[src/rtl/mem4x4_pkg.sv]
// rtl/mem4x4_pkg.sv - shared types, defaults and reset table for the 4x4 lookup memory controller
package mem4x4_pkg;

    typedef enum logic [1:0] {
        IDLE = 2'd0,
        WR   = 2'd1,
        RD   = 2'd2,
        SCAN = 2'd3
    } state_t;

    localparam int DEF_ADDR_WIDTH = 2;
    localparam int DEF_DATA_WIDTH = 4;
    localparam int DEF_SCAN_DIV   = 4;

    // Word i sits in bits [4i+3:4i]: 0011, 0110, 1001, 1100.
    localparam logic [15:0] MEM_INIT = 16'hC963;

    function automatic logic [3:0] mem_init_word(input int idx);
        return MEM_INIT[(idx % 4) * 4 +: 4];
    endfunction

endpackage

[src/rtl/mem4x4_ctrl_scan_divider.sv]
// rtl/mem4x4_ctrl_scan_divider.sv - scan pacing counter with hold-at-terminal and clear
module scan_divider #(
    parameter int SCAN_DIV = 4
) (
    input  logic clk,
    input  logic rst_n,
    input  logic en,
    input  logic idle,
    input  logic clr,
    output logic due
);

    localparam int CW = (SCAN_DIV > 1) ? $clog2(SCAN_DIV) : 1;
    localparam logic [CW-1:0] TERM = CW'(SCAN_DIV - 1);

    logic [CW-1:0] cnt_q, cnt_d;
    logic          due_q, due_d;

    // due_q latches once the terminal count has been seen and stays set
    // until the scan step actually runs, so a deferred step is never lost.
    always_comb begin
        cnt_d = cnt_q;
        due_d = due_q;
        if (!en || clr) begin
            cnt_d = '0;
            due_d = 1'b0;
        end else if (idle && !due_q) begin
            if (cnt_q == TERM) begin
                due_d = 1'b1;
            end else begin
                cnt_d = cnt_q + 1'b1;
            end
        end
    end

    always_ff @(posedge clk or negedge rst_n) begin
        if (!rst_n) begin
            cnt_q <= '0;
            due_q <= 1'b0;
        end else begin
            cnt_q <= cnt_d;
            due_q <= due_d;
        end
    end

    assign due = due_q && en;

endmodule

[src/rtl/mem4x4_ctrl.sv]
// rtl/mem4x4_ctrl.sv - single-slot arbiter for write, read and scan access to the 4x4 lookup memory
module mem4x4_ctrl
    import mem4x4_pkg::*;
#(
    parameter int ADDR_WIDTH = DEF_ADDR_WIDTH,
    parameter int DATA_WIDTH = DEF_DATA_WIDTH,
    parameter int SCAN_DIV   = DEF_SCAN_DIV
) (
    input  logic                  clk_2,
    input  logic                  rst_n,
    input  logic                  wr_req,
    input  logic [ADDR_WIDTH-1:0] wr_addr,
    input  logic [DATA_WIDTH-1:0] wr_data,
    output logic                  wr_ack,
    input  logic                  rd_req,
    input  logic [ADDR_WIDTH-1:0] rd_addr,
    output logic [DATA_WIDTH-1:0] rd_data,
    output logic                  rd_valid,
    input  logic                  scan_en,
    output logic [ADDR_WIDTH-1:0] scan_addr,
    output logic [DATA_WIDTH-1:0] scan_data,
    output logic                  scan_valid,
    output logic                  busy
);

    localparam int DEPTH = 1 << ADDR_WIDTH;

    state_t                state_q, state_d;
    logic [ADDR_WIDTH-1:0] op_addr_q, op_addr_d;
    logic [DATA_WIDTH-1:0] op_data_q, op_data_d;
    logic [DATA_WIDTH-1:0] mem_q [DEPTH];
    logic [DATA_WIDTH-1:0] mem_d [DEPTH];
    logic                  wr_ack_q, wr_ack_d;
    logic                  rd_valid_q, rd_valid_d;
    logic                  scan_valid_q, scan_valid_d;
    logic [DATA_WIDTH-1:0] rd_data_q, rd_data_d;
    logic [DATA_WIDTH-1:0] scan_data_q, scan_data_d;
    logic [ADDR_WIDTH-1:0] scan_addr_q, scan_addr_d;
    logic                  scan_due;

    scan_divider #(
        .SCAN_DIV (SCAN_DIV)
    ) u_scan_divider (
        .clk  (clk_2),
        .rst_n(rst_n),
        .en   (scan_en),
        .idle (state_q == IDLE),
        .clr  (state_q == SCAN),
        .due  (scan_due)
    );

    always_comb begin
        state_d      = state_q;
        op_addr_d    = op_addr_q;
        op_data_d    = op_data_q;
        mem_d        = mem_q;
        wr_ack_d     = 1'b0;
        rd_valid_d   = 1'b0;
        scan_valid_d = 1'b0;
        rd_data_d    = rd_data_q;
        scan_data_d  = scan_data_q;
        scan_addr_d  = scan_addr_q;
        case (state_q)
            IDLE: begin
                if (wr_req) begin
                    op_addr_d = wr_addr;
                    op_data_d = wr_data;
                    state_d   = WR;
                end else if (rd_req) begin
                    op_addr_d = rd_addr;
                    state_d   = RD;
                end else if (scan_due) begin
                    state_d = SCAN;
                end
            end
            WR: begin
                mem_d[op_addr_q] = op_data_q;
                wr_ack_d         = 1'b1;
                state_d          = IDLE;
            end
            RD: begin
                rd_data_d  = mem_q[op_addr_q];
                rd_valid_d = 1'b1;
                state_d    = IDLE;
            end
            SCAN: begin
                scan_data_d  = mem_q[scan_addr_q];
                scan_valid_d = 1'b1;
                scan_addr_d  = scan_addr_q + 1'b1;
                state_d      = IDLE;
            end
            default: state_d = IDLE;
        endcase
    end

    // Reset restores the lookup table, so an aborted write leaves no trace.
    always_ff @(posedge clk_2 or negedge rst_n) begin
        if (!rst_n) begin
            state_q      <= IDLE;
            op_addr_q    <= '0;
            op_data_q    <= '0;
            wr_ack_q     <= 1'b0;
            rd_valid_q   <= 1'b0;
            scan_valid_q <= 1'b0;
            rd_data_q    <= '0;
            scan_data_q  <= '0;
            scan_addr_q  <= '0;
            for (int i = 0; i < DEPTH; i++) begin
                mem_q[i] <= DATA_WIDTH'(mem_init_word(i));
            end
        end else begin
            state_q      <= state_d;
            op_addr_q    <= op_addr_d;
            op_data_q    <= op_data_d;
            wr_ack_q     <= wr_ack_d;
            rd_valid_q   <= rd_valid_d;
            scan_valid_q <= scan_valid_d;
            rd_data_q    <= rd_data_d;
            scan_data_q  <= scan_data_d;
            scan_addr_q  <= scan_addr_d;
            for (int i = 0; i < DEPTH; i++) begin
                mem_q[i] <= mem_d[i];
            end
        end
    end

    assign wr_ack     = wr_ack_q;
    assign rd_valid   = rd_valid_q;
    assign rd_data    = rd_data_q;
    assign scan_valid = scan_valid_q;
    assign scan_data  = scan_data_q;
    assign scan_addr  = scan_addr_q;
    assign busy       = (state_q != IDLE);

endmodule

[config.mk]
export PLATFORM = asap7
export DESIGN_NAME = mem4x4_ctrl
export DESIGN_NICKNAME = d
export VERILOG_FILES = /design/src/rtl/mem4x4_pkg.sv /design/src/rtl/mem4x4_ctrl_scan_divider.sv /design/src/rtl/mem4x4_ctrl.sv
export SDC_FILE = /design/constraint.sdc
export NUM_CORES = 1
export LEC_CHECK = 0
export ABC_CLOCK_PERIOD_IN_PS = 207
export BUFFER_PORTS_ARGS = -buffer_cell BUFx4_ASAP7_75t_R
export CAP_MARGIN = 20
export CORE_MARGIN = 1
export CORE_UTILIZATION = 53
export CORNER = TC
export DETAILED_ROUTE_END_ITERATION = 8
export GPL_TIMING_DRIVEN = 0
export PLACE_DENSITY = 0.78
export REMOVE_ABC_BUFFERS = 1
export SLEW_MARGIN = 20
export SYNTH_ARGS = -nofsm -noshare
export SYNTH_HDL_FRONTEND = slang
export SYNTH_SLANG_ARGS = --single-unit
[constraint.sdc]
# times in ps, capacitances in fF
create_clock -name clk_2 -period 207 [get_ports clk_2]
set_input_delay 0 -clock clk_2 [delete_from_list [all_inputs] [get_ports clk_2]]
set_output_delay 0 -clock clk_2 [all_outputs]
set_load 3 [all_outputs]
==> metrics.cfg, run 1 <==
[yosys]
synth_top_area_cell=DFFASRHQNx1
yosys-top-cells-area=DFFASRHQNx1, NAND2x1, OA21x2, OA211x2, AOI21x1
yosysMostFrequentCell=DFFASRHQNx1
syn_avg_cell_area_um2=0.1466
synth_top_area_share_pct=49.50
yosys.cell_types.count=25
synth_top_cells_by_count=DFFASRHQNx1, INVx1, NAND2x1
seq_area_frac_synth_pct=49.50
synth_area_um2=30.63
async_reset_ff_share_pct=100.0
synth_top_flop_cell=DFFASRHQNx1
synth-seq-cells=40
yosys_warnings=1
netlist_instances=209

[run_status]
violations=setup timing
status=finished with violations

[min_path]
hp-class=input pin to flop
hold_path.startpoint=rd_req

[final_layout]
drive_above_1_share_pct=40.98
syn_to_final_growth_pct=27.51
finalNonFillerCells=359
layout.nets=320
diodes=0

[cts]
cts.sinks=40
cts_root_buf=BUFx2
cts_buffers=5
clock_latency_ps=51
cts.htree.levels=2
clk_pin_slew_ps=31
cts_tree=built
clockBufferDepth=2

[timing]
max_slew_margin_pct=42.18
maxSlewViolCount=0
fin_setup_tns_ps=-94.75
period_minus_slack_ps=219.4
clock.fmax_ghz=4.558
finalSetupViolCount=16
rsz0062_at_grt=true
worstMarginPinSlew_ps=185.0
finalHoldViolCount=0
finalCritPeriodShare_pct=106.0
finalClockSkew_ps=4.051
fin_ws_ps=-12.39

[route]
avgRoutedWirePerCell_um=1.446
via_count=2132
drt-total-wl_um=519
first_iter_violations=57
postRouteAntennaNets=0
drt_pass1_iterations=3
viasPerCell=5.939
route.detailed.drc=0

[place]
dp_cells=318
port_buffers=26
hpwl_um=362.9
finalWeightedCongestion=0.5229
pre_cts_ws_ps=-94.08

[setup_path]
arrival_ps=252
crit_start=op_addr_q[0]$_DFFE_PN0P_
r2r_start=op_addr_q[0]$_DFFE_PN0P_
critPathMaxFanout=6
start_kind=flop
required_ps=239
worstSetupPathType=flop to flop
endpoint_kind=flop

[grt]
grt_max_degree=41
grt_pass1_wl_um=881
grtUsageTotal_pct=7.732
overflow=0
grt_pass1_vias=1960

[floorplanning]
ios=27
die-area_um2=92.20
std_cell_rows=27
initial_core_util_pct=55.58
die_width_um=9.602
die_y_um=9.602
core_region_area_um2=55.11

[power]
total_power_mw=0.9606
power_leakage_nw=27.11
peakVddDrop_mv=4.484
power_density_nw_per_um2=24590

[run]
drv_cap=0

-- cells in the final DEF, fill, tap and decap left out, drive strengths merged --
master	netlist	final
BUF	10	67
DFFASRHQN	40	40
TIEHI	1	40
INV	33	33
NAND2	27	27
OA21	20	20
OA211	16	16
AOI21	12	12
AND2	12	12
OR4	8	8
AND3	7	7
AND4	6	6
OR3	5	5
AO21	5	5
XNOR2	2	2
AO32	2	2
NOR2	1	1
AND5	1	1
OAI21	1	1
-- flip-flops by register name, summed over array words and instances, names as in the netlist --
name	flops
rd_valid	1
op_data_q	4
wr_ack	1
mem_q	16
rd_data	4
u_scan_divider.due_q	1
scan_addr	2
u_scan_divider.cnt_q	2
scan_data	4
op_addr_q	2
state_q	2
scan_valid	1
-- final timing paths --
path	end	depth (start not counted)	slack, ps
worst max-delay path	mem_q[10]$_DFFE_PN1P_	4	-12
worst min-delay path	state_q[1]$_DFFE_PN0P_	4	4
worst max register to register	mem_q[10]$_DFFE_PN1P_	4	-12
worst min register to register	mem_q[14]$_DFFE_PN0P_	1	65
min in group asynchronous	scan_valid$_DFF_PN0_	3	14
max in group asynchronous	mem_q[10]$_DFFE_PN1P_	3	106
-- per-layer routing --
| layer | vias up | track usage, % | routed length [µm] |
|---|---|---|---|
| M1 | 854 | - | - |
| M2 | 1173 | 16.12 | 190 |
| M5 | 0 | 1.715 | 6 |
| M4 | 10 | 3.832 | 53 |
| M7 | - | 0 | 0 |
| M6 | 0 | 0 | 0 |
| M3 | 95 | 16.08 | 270 |
-- layout make-up --
class,instances,area (µm²)
tap,54,1.575
fill,304,16.05
timing repair buffer,62,5.803
multi-input combinational,125,12.87
tie,40,1.750
clock buffer,5,0.3645
sequential,40,15.16
inverter,33,1.531
-- metrics by stage --
stage	hold slack (ps)	utilization [%]	cell area, µm²
after floorplan	-26.67	-	31.03
after global placement	22.79	63.97	35.25
after detailed placement	23.47	63.97	35.25
after CTS	2.503	69.74	38.43
after global routing	1.816	70.87	39.06
final	4.093	70.87	39.06
-- what timing repair did --
action,in CTS,in global routing
endpoints found under the setup margin,39,18
hold buffers,19,0
endpoints found under the hold margin,51,0
pin swaps,3,6
gates cloned,0,0
setup buffers,14,3
gates resized for setup,5,5
-- cells by family (layout without fill, tap and decap cells) --
| family | Yosys count | after routing | synth area share (%) |
|---|---|---|---|
| DFF | 40 | 40 | 49.50 |
| buffers and inverters | 43 | 100 | 9.139 |
| other | 1 | 40 | 0.1428 |
| and+or+nand+nor | 67 | 67 | 20.28 |
| xor gates and xnor gates | 2 | 2 | 1.047 |
| AOI/OAI and AO/OA | 56 | 56 | 19.90 |
-- power breakdown --
part	internal [mW]	switching, mW
logic	0.252	0.211
registers	0.341	0.0670
clock network	0.0250	0.0641
-- worst max-delay path, stage by stage, from the launching register on --
cell and delay [ps]:
DFFASRHQNx1 81, BUFx3 35, OR4x1 45, AND2x2 27, AOI21x1 11
(Power assumes the default switching activity.)
==> run 2: changes to the inputs <==
--- a/config.mk
+++ b/config.mk
@@ -15,6 +15,7 @@
 export GPL_TIMING_DRIVEN = 0
 export PLACE_DENSITY = 0.78
 export REMOVE_ABC_BUFFERS = 1
+export SETUP_SLACK_MARGIN = 40.0
 export SLEW_MARGIN = 20
 export SYNTH_ARGS = -nofsm -noshare
 export SYNTH_HDL_FRONTEND = slang
==> run 2 against run 1 <==
Against the previous run:
- the flow still finishes with violations (setup timing)
- hold slack got worse by 0.92 ps
- sequential power about the same
- sequential share of layout area decreased by 0.53 points
- first-iteration DRC count decreased by 16%
- global-route usage increased by 0.24 points
- final area increased by 1.4%
- count of clock-buffer cells in the layout unchanged
- wire length increased by 5.0%
- core utilization increased by 0.98 points
- critical path type unchanged
- critical endpoint unchanged
==> metrics.cfg, run 2 (synthesis gave the netlist of run 1 again) <==
[run_status]
status=finished with violations
violations=setup timing

[timing]
clock.fmax_ghz=4.615  ; +1.3%
period_minus_slack_ps=216.7  ; -2.722 ps
finalClockSkew_ps=4.664  ; +0.6128 ps
finalCritPeriodShare_pct=104.7  ; -1.3 points
finalSetupViolCount=17  ; +1
maxSlewViolCount=0  ; unchanged
rsz0062_at_grt=true
max_slew_margin_pct=41.00  ; -1.2 points
fin_ws_ps=-9.672  ; +2.722 ps
fin_setup_tns_ps=-85.60  ; +9.144 ps
finalHoldViolCount=0  ; unchanged
worstMarginPinSlew_ps=188.8  ; +3.793 ps

[floorplanning]
die_y_um=9.602  ; unchanged
core_region_area_um2=55.11  ; unchanged
initial_core_util_pct=55.58  ; unchanged
die_width_um=9.602  ; unchanged
die-area_um2=92.20  ; unchanged
std_cell_rows=27  ; unchanged
ios=27  ; unchanged

[cts]
clockBufferDepth=2  ; unchanged
clk_pin_slew_ps=32  ; about the same
cts_tree=built
cts_root_buf=BUFx2
cts_buffers=5  ; unchanged
clock_latency_ps=52  ; about the same
cts.sinks=40  ; unchanged
cts.htree.levels=2  ; unchanged

[setup_path]
r2r_start=op_addr_q[0]$_DFFE_PN0P_
crit_start=op_addr_q[0]$_DFFE_PN0P_
worstSetupPathType=flop to flop
start_kind=flop
required_ps=240  ; about the same
r2r_cells=4  ; unchanged
cpPeakStageDelay_ps=79  ; -2 ps
crit_chain=BUFx3 -> OR4x1 -> AND2x2 -> AOI21x1
endpoint_kind=flop
critPathMaxFanout=6  ; unchanged
arrival_ps=249  ; -2 ps
crit_path_top_delay_cell=DFFASRHQNx1

[route]
drt_pass1_iterations=3  ; unchanged
postRouteAntennaNets=0  ; unchanged
avgRoutedWirePerCell_um=1.493  ; +3.3%
dr_wl_m3_um=293  ; +8.5%
route.detailed.drc=0  ; unchanged
viasPerCell=6.055  ; +2.0%
first_iter_violations=48  ; -16%
wl_m4_um=53  ; unchanged
via_count=2210  ; +3.7%
wl_m2_um=192  ; +1.1%
drt-total-wl_um=545  ; +5.0%

[final_layout]
fill_cells=293  ; -3.6%
finalNonFillerCells=365  ; +1.7%
regMostFlops=mem_q
layout.nets=326  ; +1.9%
diodes=0  ; unchanged
layout_common_cells=DFFASRHQNx1, TIEHIx1, INVx1
syn_to_final_growth_pct=29.27
largest_reg_flops=16  ; unchanged
drive_above_1_share_pct=42.12  ; +1.1 points
multiInputGateArea_um2=12.86  ; -0.11%
seq_area_um2=15.16  ; unchanged

[power]
power_density_nw_per_um2=24650  ; +0.21%
peakVddDrop_mv=4.566  ; +1.8%
power_leakage_nw=28.04  ; +3.4%

[run]
drv_cap=0  ; unchanged

[place]
finalWeightedCongestion=0.5229  ; unchanged
hpwl_um=362.9  ; unchanged
dp_cells=318  ; unchanged
port_buffers=26  ; unchanged

[grt]
grt_pass1_wl_um=907  ; +3.0%
grt_max_degree=41  ; unchanged
grt_pass1_vias=1980  ; +1.0%
overflow=0  ; unchanged
grtUsageTotal_pct=7.975  ; +0.24 points

[min_path]
hold_path.startpoint=rd_req
hp-class=input pin to flop
hold_depth=4  ; unchanged

==> run 2: cell types whose count changed in the layout (fill, tap and decap cells not counted), sizes merged <==
cell	delta
NAND2	+1
BUF	+5
==> run 2: final timing paths <==
check,endpoint,slack (ps)
min,state_q[1]$_DFFE_PN0P_,3
min reg2reg,mem_q[12]$_DFFE_PN1P_,64
max,mem_q[10]$_DFFE_PN1P_,-10
min in group asynchronous,scan_valid$_DFF_PN0_,12
max in group asynchronous,mem_q[10]$_DFFE_PN1P_,105
max reg2reg,mem_q[10]$_DFFE_PN1P_,-10
==> run 2: metal layers <==
metal  track usage (%)  part of all wire, %
M3               16.57                   54
M4               3.786                  9.7
M2               16.85                   35
M6                   0                    0
M7                   0                    0
M5               1.715                 0.92
==> run 2: critical path, delay by kind of cell (launching register included) <==
family / cells / cell delay [ps]
and+or+nand+nor: 2 / 73
DFF: 1 / 79
AOI/OAI and AO/OA: 1 / 11
buffers and inverters: 1 / 34
==> run 2: through the flow <==
step                hold slack (ps)  setup WS [ps]  util, %  area, µm²  power (mW)
finish                        3.170         -9.672    71.85      39.60      0.9759
detailed placement            23.47         -94.08    63.97      35.25      0.8378
global placement              22.79         -89.99    63.97      35.25      0.8312
floorplan                    -26.67         -65.94        -      31.03      0.7332
CTS                           1.140         -6.291    70.50      38.86      0.9659
global route                  2.057         -12.05    71.85      39.60       1.012
==> run 2: power by group <==
group          leakage, nW  internal (mW)  switching (mW)
registers             7.31          0.341          0.0658
clock network        0.341         0.0250          0.0652
logic                 20.4          0.262           0.217
==> run 2: layout make-up <==
type	instances	share of cell area, %
timing repair buffer	67	16.02
tie	40	4.418
multi-input combinational	126	32.47
clock buffer	5	0.9205
inverter	33	3.903
sequential	40	38.29
tap	54	3.976
==> run 2: repair_timing <==
item	CTS	global route
gates cloned	1	0
gates resized for setup	15	3
pin swaps	22	8
setup endpoints to repair	43	41
setup buffers	15	6
hold endpoints to repair	51	4
hold buffers	18	2
==> run 3: changes to the inputs <==
--- a/config.mk
+++ b/config.mk
@@ -13,6 +13,7 @@
 export CORNER = TC
 export DETAILED_ROUTE_END_ITERATION = 8
 export GPL_TIMING_DRIVEN = 0
+export MAX_ROUTING_LAYER = M5
 export PLACE_DENSITY = 0.78
 export REMOVE_ABC_BUFFERS = 1
 export SETUP_SLACK_MARGIN = 40.0
==> run 3 against run 2 <==
Against the previous run:
- the run still ends with setup timing unresolved
- global-route usage grew 2.4 points
- final cell count is the same
- first-iteration DRC count grew 69%
- sequential share of layout area shrank 0.070 points
- non-clock buffer count is the same
- register-to-register slack gained 2 ps
- critical path depth is the same
- hold slack gained 0.51 ps
- sequential power is essentially flat
==> metrics.cfg, run 3 (synthesis gave the netlist of run 1 again) <==
[setup_path]
r2r_start=op_addr_q[0]$_DFFE_PN0P_
required_ps=240  ; about the same
endpoint_kind=flop
reg2reg_setup_slack_ps=-8  ; +2 ps
r2r_cells=4  ; unchanged
worstSetupPathType=flop to flop
start_kind=flop
arrival_ps=248  ; about the same
critPathMaxFanout=6  ; unchanged
r2r_end=mem_q[10]$_DFFE_PN1P_

[floorplanning]
ios=27  ; unchanged
die-area_um2=92.20  ; unchanged
core_region_area_um2=55.11  ; unchanged
die_width_um=9.602  ; unchanged
std_cell_rows=27  ; unchanged
die_y_um=9.602  ; unchanged
initial_core_util_pct=55.58  ; unchanged

[timing]
rsz0062_at_grt=true
clock.fmax_ghz=4.654  ; +0.83%
finalCritPeriodShare_pct=103.8  ; -0.87 points
max_slew_margin_pct=41.08  ; +0.082 points
maxSlewViolCount=0  ; unchanged
finalClockSkew_ps=4.348  ; -0.3159 ps
period_minus_slack_ps=214.9  ; -1.793 ps
finalSetupViolCount=16  ; -1
fin_ws_ps=-7.879  ; +1.793 ps
finalHoldViolCount=0  ; unchanged
worstMarginPinSlew_ps=188.5  ; -0.2642 ps

[final_layout]
drive_above_1_share_pct=42.77  ; +0.64 points
final_area_um2=39.67  ; +0.18%
largest_reg_flops=16  ; unchanged
multiInputGateArea_um2=12.92  ; +0.45%
syn_to_final_growth_pct=29.51
fill_cells=296  ; +1.0%
finalNonFillerCells=365  ; unchanged
seq_area_um2=15.16  ; unchanged
layout.nets=326  ; unchanged
diodes=0  ; unchanged
regMostFlops=mem_q
layout_common_cells=DFFASRHQNx1, TIEHIx1, INVx1
fin_util_pct=71.98  ; +0.13 points

[grt]
overflow=0  ; unchanged
grt_pass1_vias=1980  ; unchanged
grtUsageTotal_pct=10.43  ; +2.4 points
grt_max_degree=41  ; unchanged
grt_pass1_wl_um=907  ; unchanged

[cts]
clockBufferDepth=2  ; unchanged
clock_latency_ps=52  ; about the same
cts_buffers=5  ; unchanged
clk_pin_slew_ps=31  ; about the same
cts_root_buf=BUFx2
cts_tree=built
cts.sinks=40  ; unchanged
cts.htree.levels=2  ; unchanged

[run_status]
status=finished with violations
violations=setup timing

[route]
route.detailed.drc=0  ; unchanged
drt_pass1_iterations=3  ; unchanged
first_iter_violations=81  ; +69%
postRouteAntennaNets=0  ; unchanged
wl_m2_um=198  ; +3.1%
viasPerCell=6.066  ; +0.18%
wl_m4_um=50  ; -5.7%
drt-total-wl_um=550  ; +0.92%
dr_wl_m3_um=294  ; +0.34%
avgRoutedWirePerCell_um=1.507  ; +0.92%
via_count=2214  ; +0.18%

[place]
dp_cells=318  ; unchanged
pre_cts_ws_ps=-94.12  ; -0.03820 ps
hpwl_um=362.9  ; unchanged
place_area_um2=35.25  ; unchanged
port_buffers=26  ; unchanged
finalWeightedCongestion=0.5736  ; +9.7%

[power]
power_leakage_nw=28.13  ; +0.33%
peakVddDrop_mv=4.575  ; +0.19%
total_power_mw=0.9800  ; +0.42%
power_density_nw_per_um2=24700  ; +0.24%

[min_path]
hold_path.startpoint=rd_req
min_to=state_q[1]$_DFFE_PN0P_
hp-class=input pin to flop
hold_depth=4  ; unchanged

[run]
drv_cap=0  ; unchanged

## run 3: changes by cell type in the layout (fill, tap and decap cells not counted)
cell     delta
INVx1       -1
INVx2       +1
NAND2x1     -1
NAND2x2     +1
## run 3: layout make-up
| class | count | share of cell area (%) |
|---|---|---|
| tie | 40 | 4.410 |
| clock buffer | 5 | 0.9188 |
| sequential | 40 | 38.22 |
| timing repair buffer | 67 | 15.99 |
| tap | 54 | 3.969 |
| multi-input combinational | 126 | 32.56 |
| inverter | 33 | 3.932 |
## run 3: worst max-delay path by stage
stage                                   startpoint                    end  slack, ps  depth (start not counted)
after floorplan           op_addr_q[0]$_DFFE_PN0P_   mem_q[7]$_DFFE_PN1P_        -66                          4
after global placement    op_addr_q[0]$_DFFE_PN0P_   mem_q[0]$_DFFE_PN0P_        -90                          3
final                     op_addr_q[0]$_DFFE_PN0P_  mem_q[10]$_DFFE_PN1P_         -8                          4
after global routing      op_addr_q[0]$_DFFE_PN0P_   mem_q[9]$_DFFE_PN1P_        -12                          4
after detailed placement  op_addr_q[0]$_DFFE_PN0P_   mem_q[5]$_DFFE_PN0P_        -94                          4
after CTS                 op_addr_q[0]$_DFFE_PN0P_   mem_q[9]$_DFFE_PN1P_         -6                          4
## run 3: repair_timing
action,4_1_cts,5_1_grt
hold buffers,18,2
setup endpoints to repair,43,41
resized for setup,15,5
gates cloned,1,0
endpoints found under the hold margin,51,4
pin swaps,22,11
setup buffers,15,6
## run 3: worst max-delay path, stage by stage, from the launching register on
cell and delay [ps]:
DFFASRHQNx1 78, BUFx3 34, OR4x1 45, AND2x2 27, AOI21x1 12
## run 3: routing by layer
layer  GRT usage, %  up-vias  share of wire [%]
M7                -        -                  0
M1                -      867                  -
M4            3.330        8                9.1
M3            16.67      120                 53
M5            1.715        0                1.1
M6                -        0                  0
M2            17.23     1219                 36
## run 3: report_power, final
group | internal [mW] | leakage, nW | switching, mW
clock network | 0.0250 | 0.341 | 0.0653
registers | 0.341 | 7.31 | 0.0672
logic | 0.262 | 20.5 | 0.219
## run 3: through the flow
step | setup TNS [ps] | hold WS, ps
after floorplan | -1212 | -26.67
after global routing | -159.4 | 2.053
after global placement | -1894 | 22.82
after CTS | -39.86 | 1.132
after detailed placement | -1951 | 23.49
final | -73.31 | 3.680
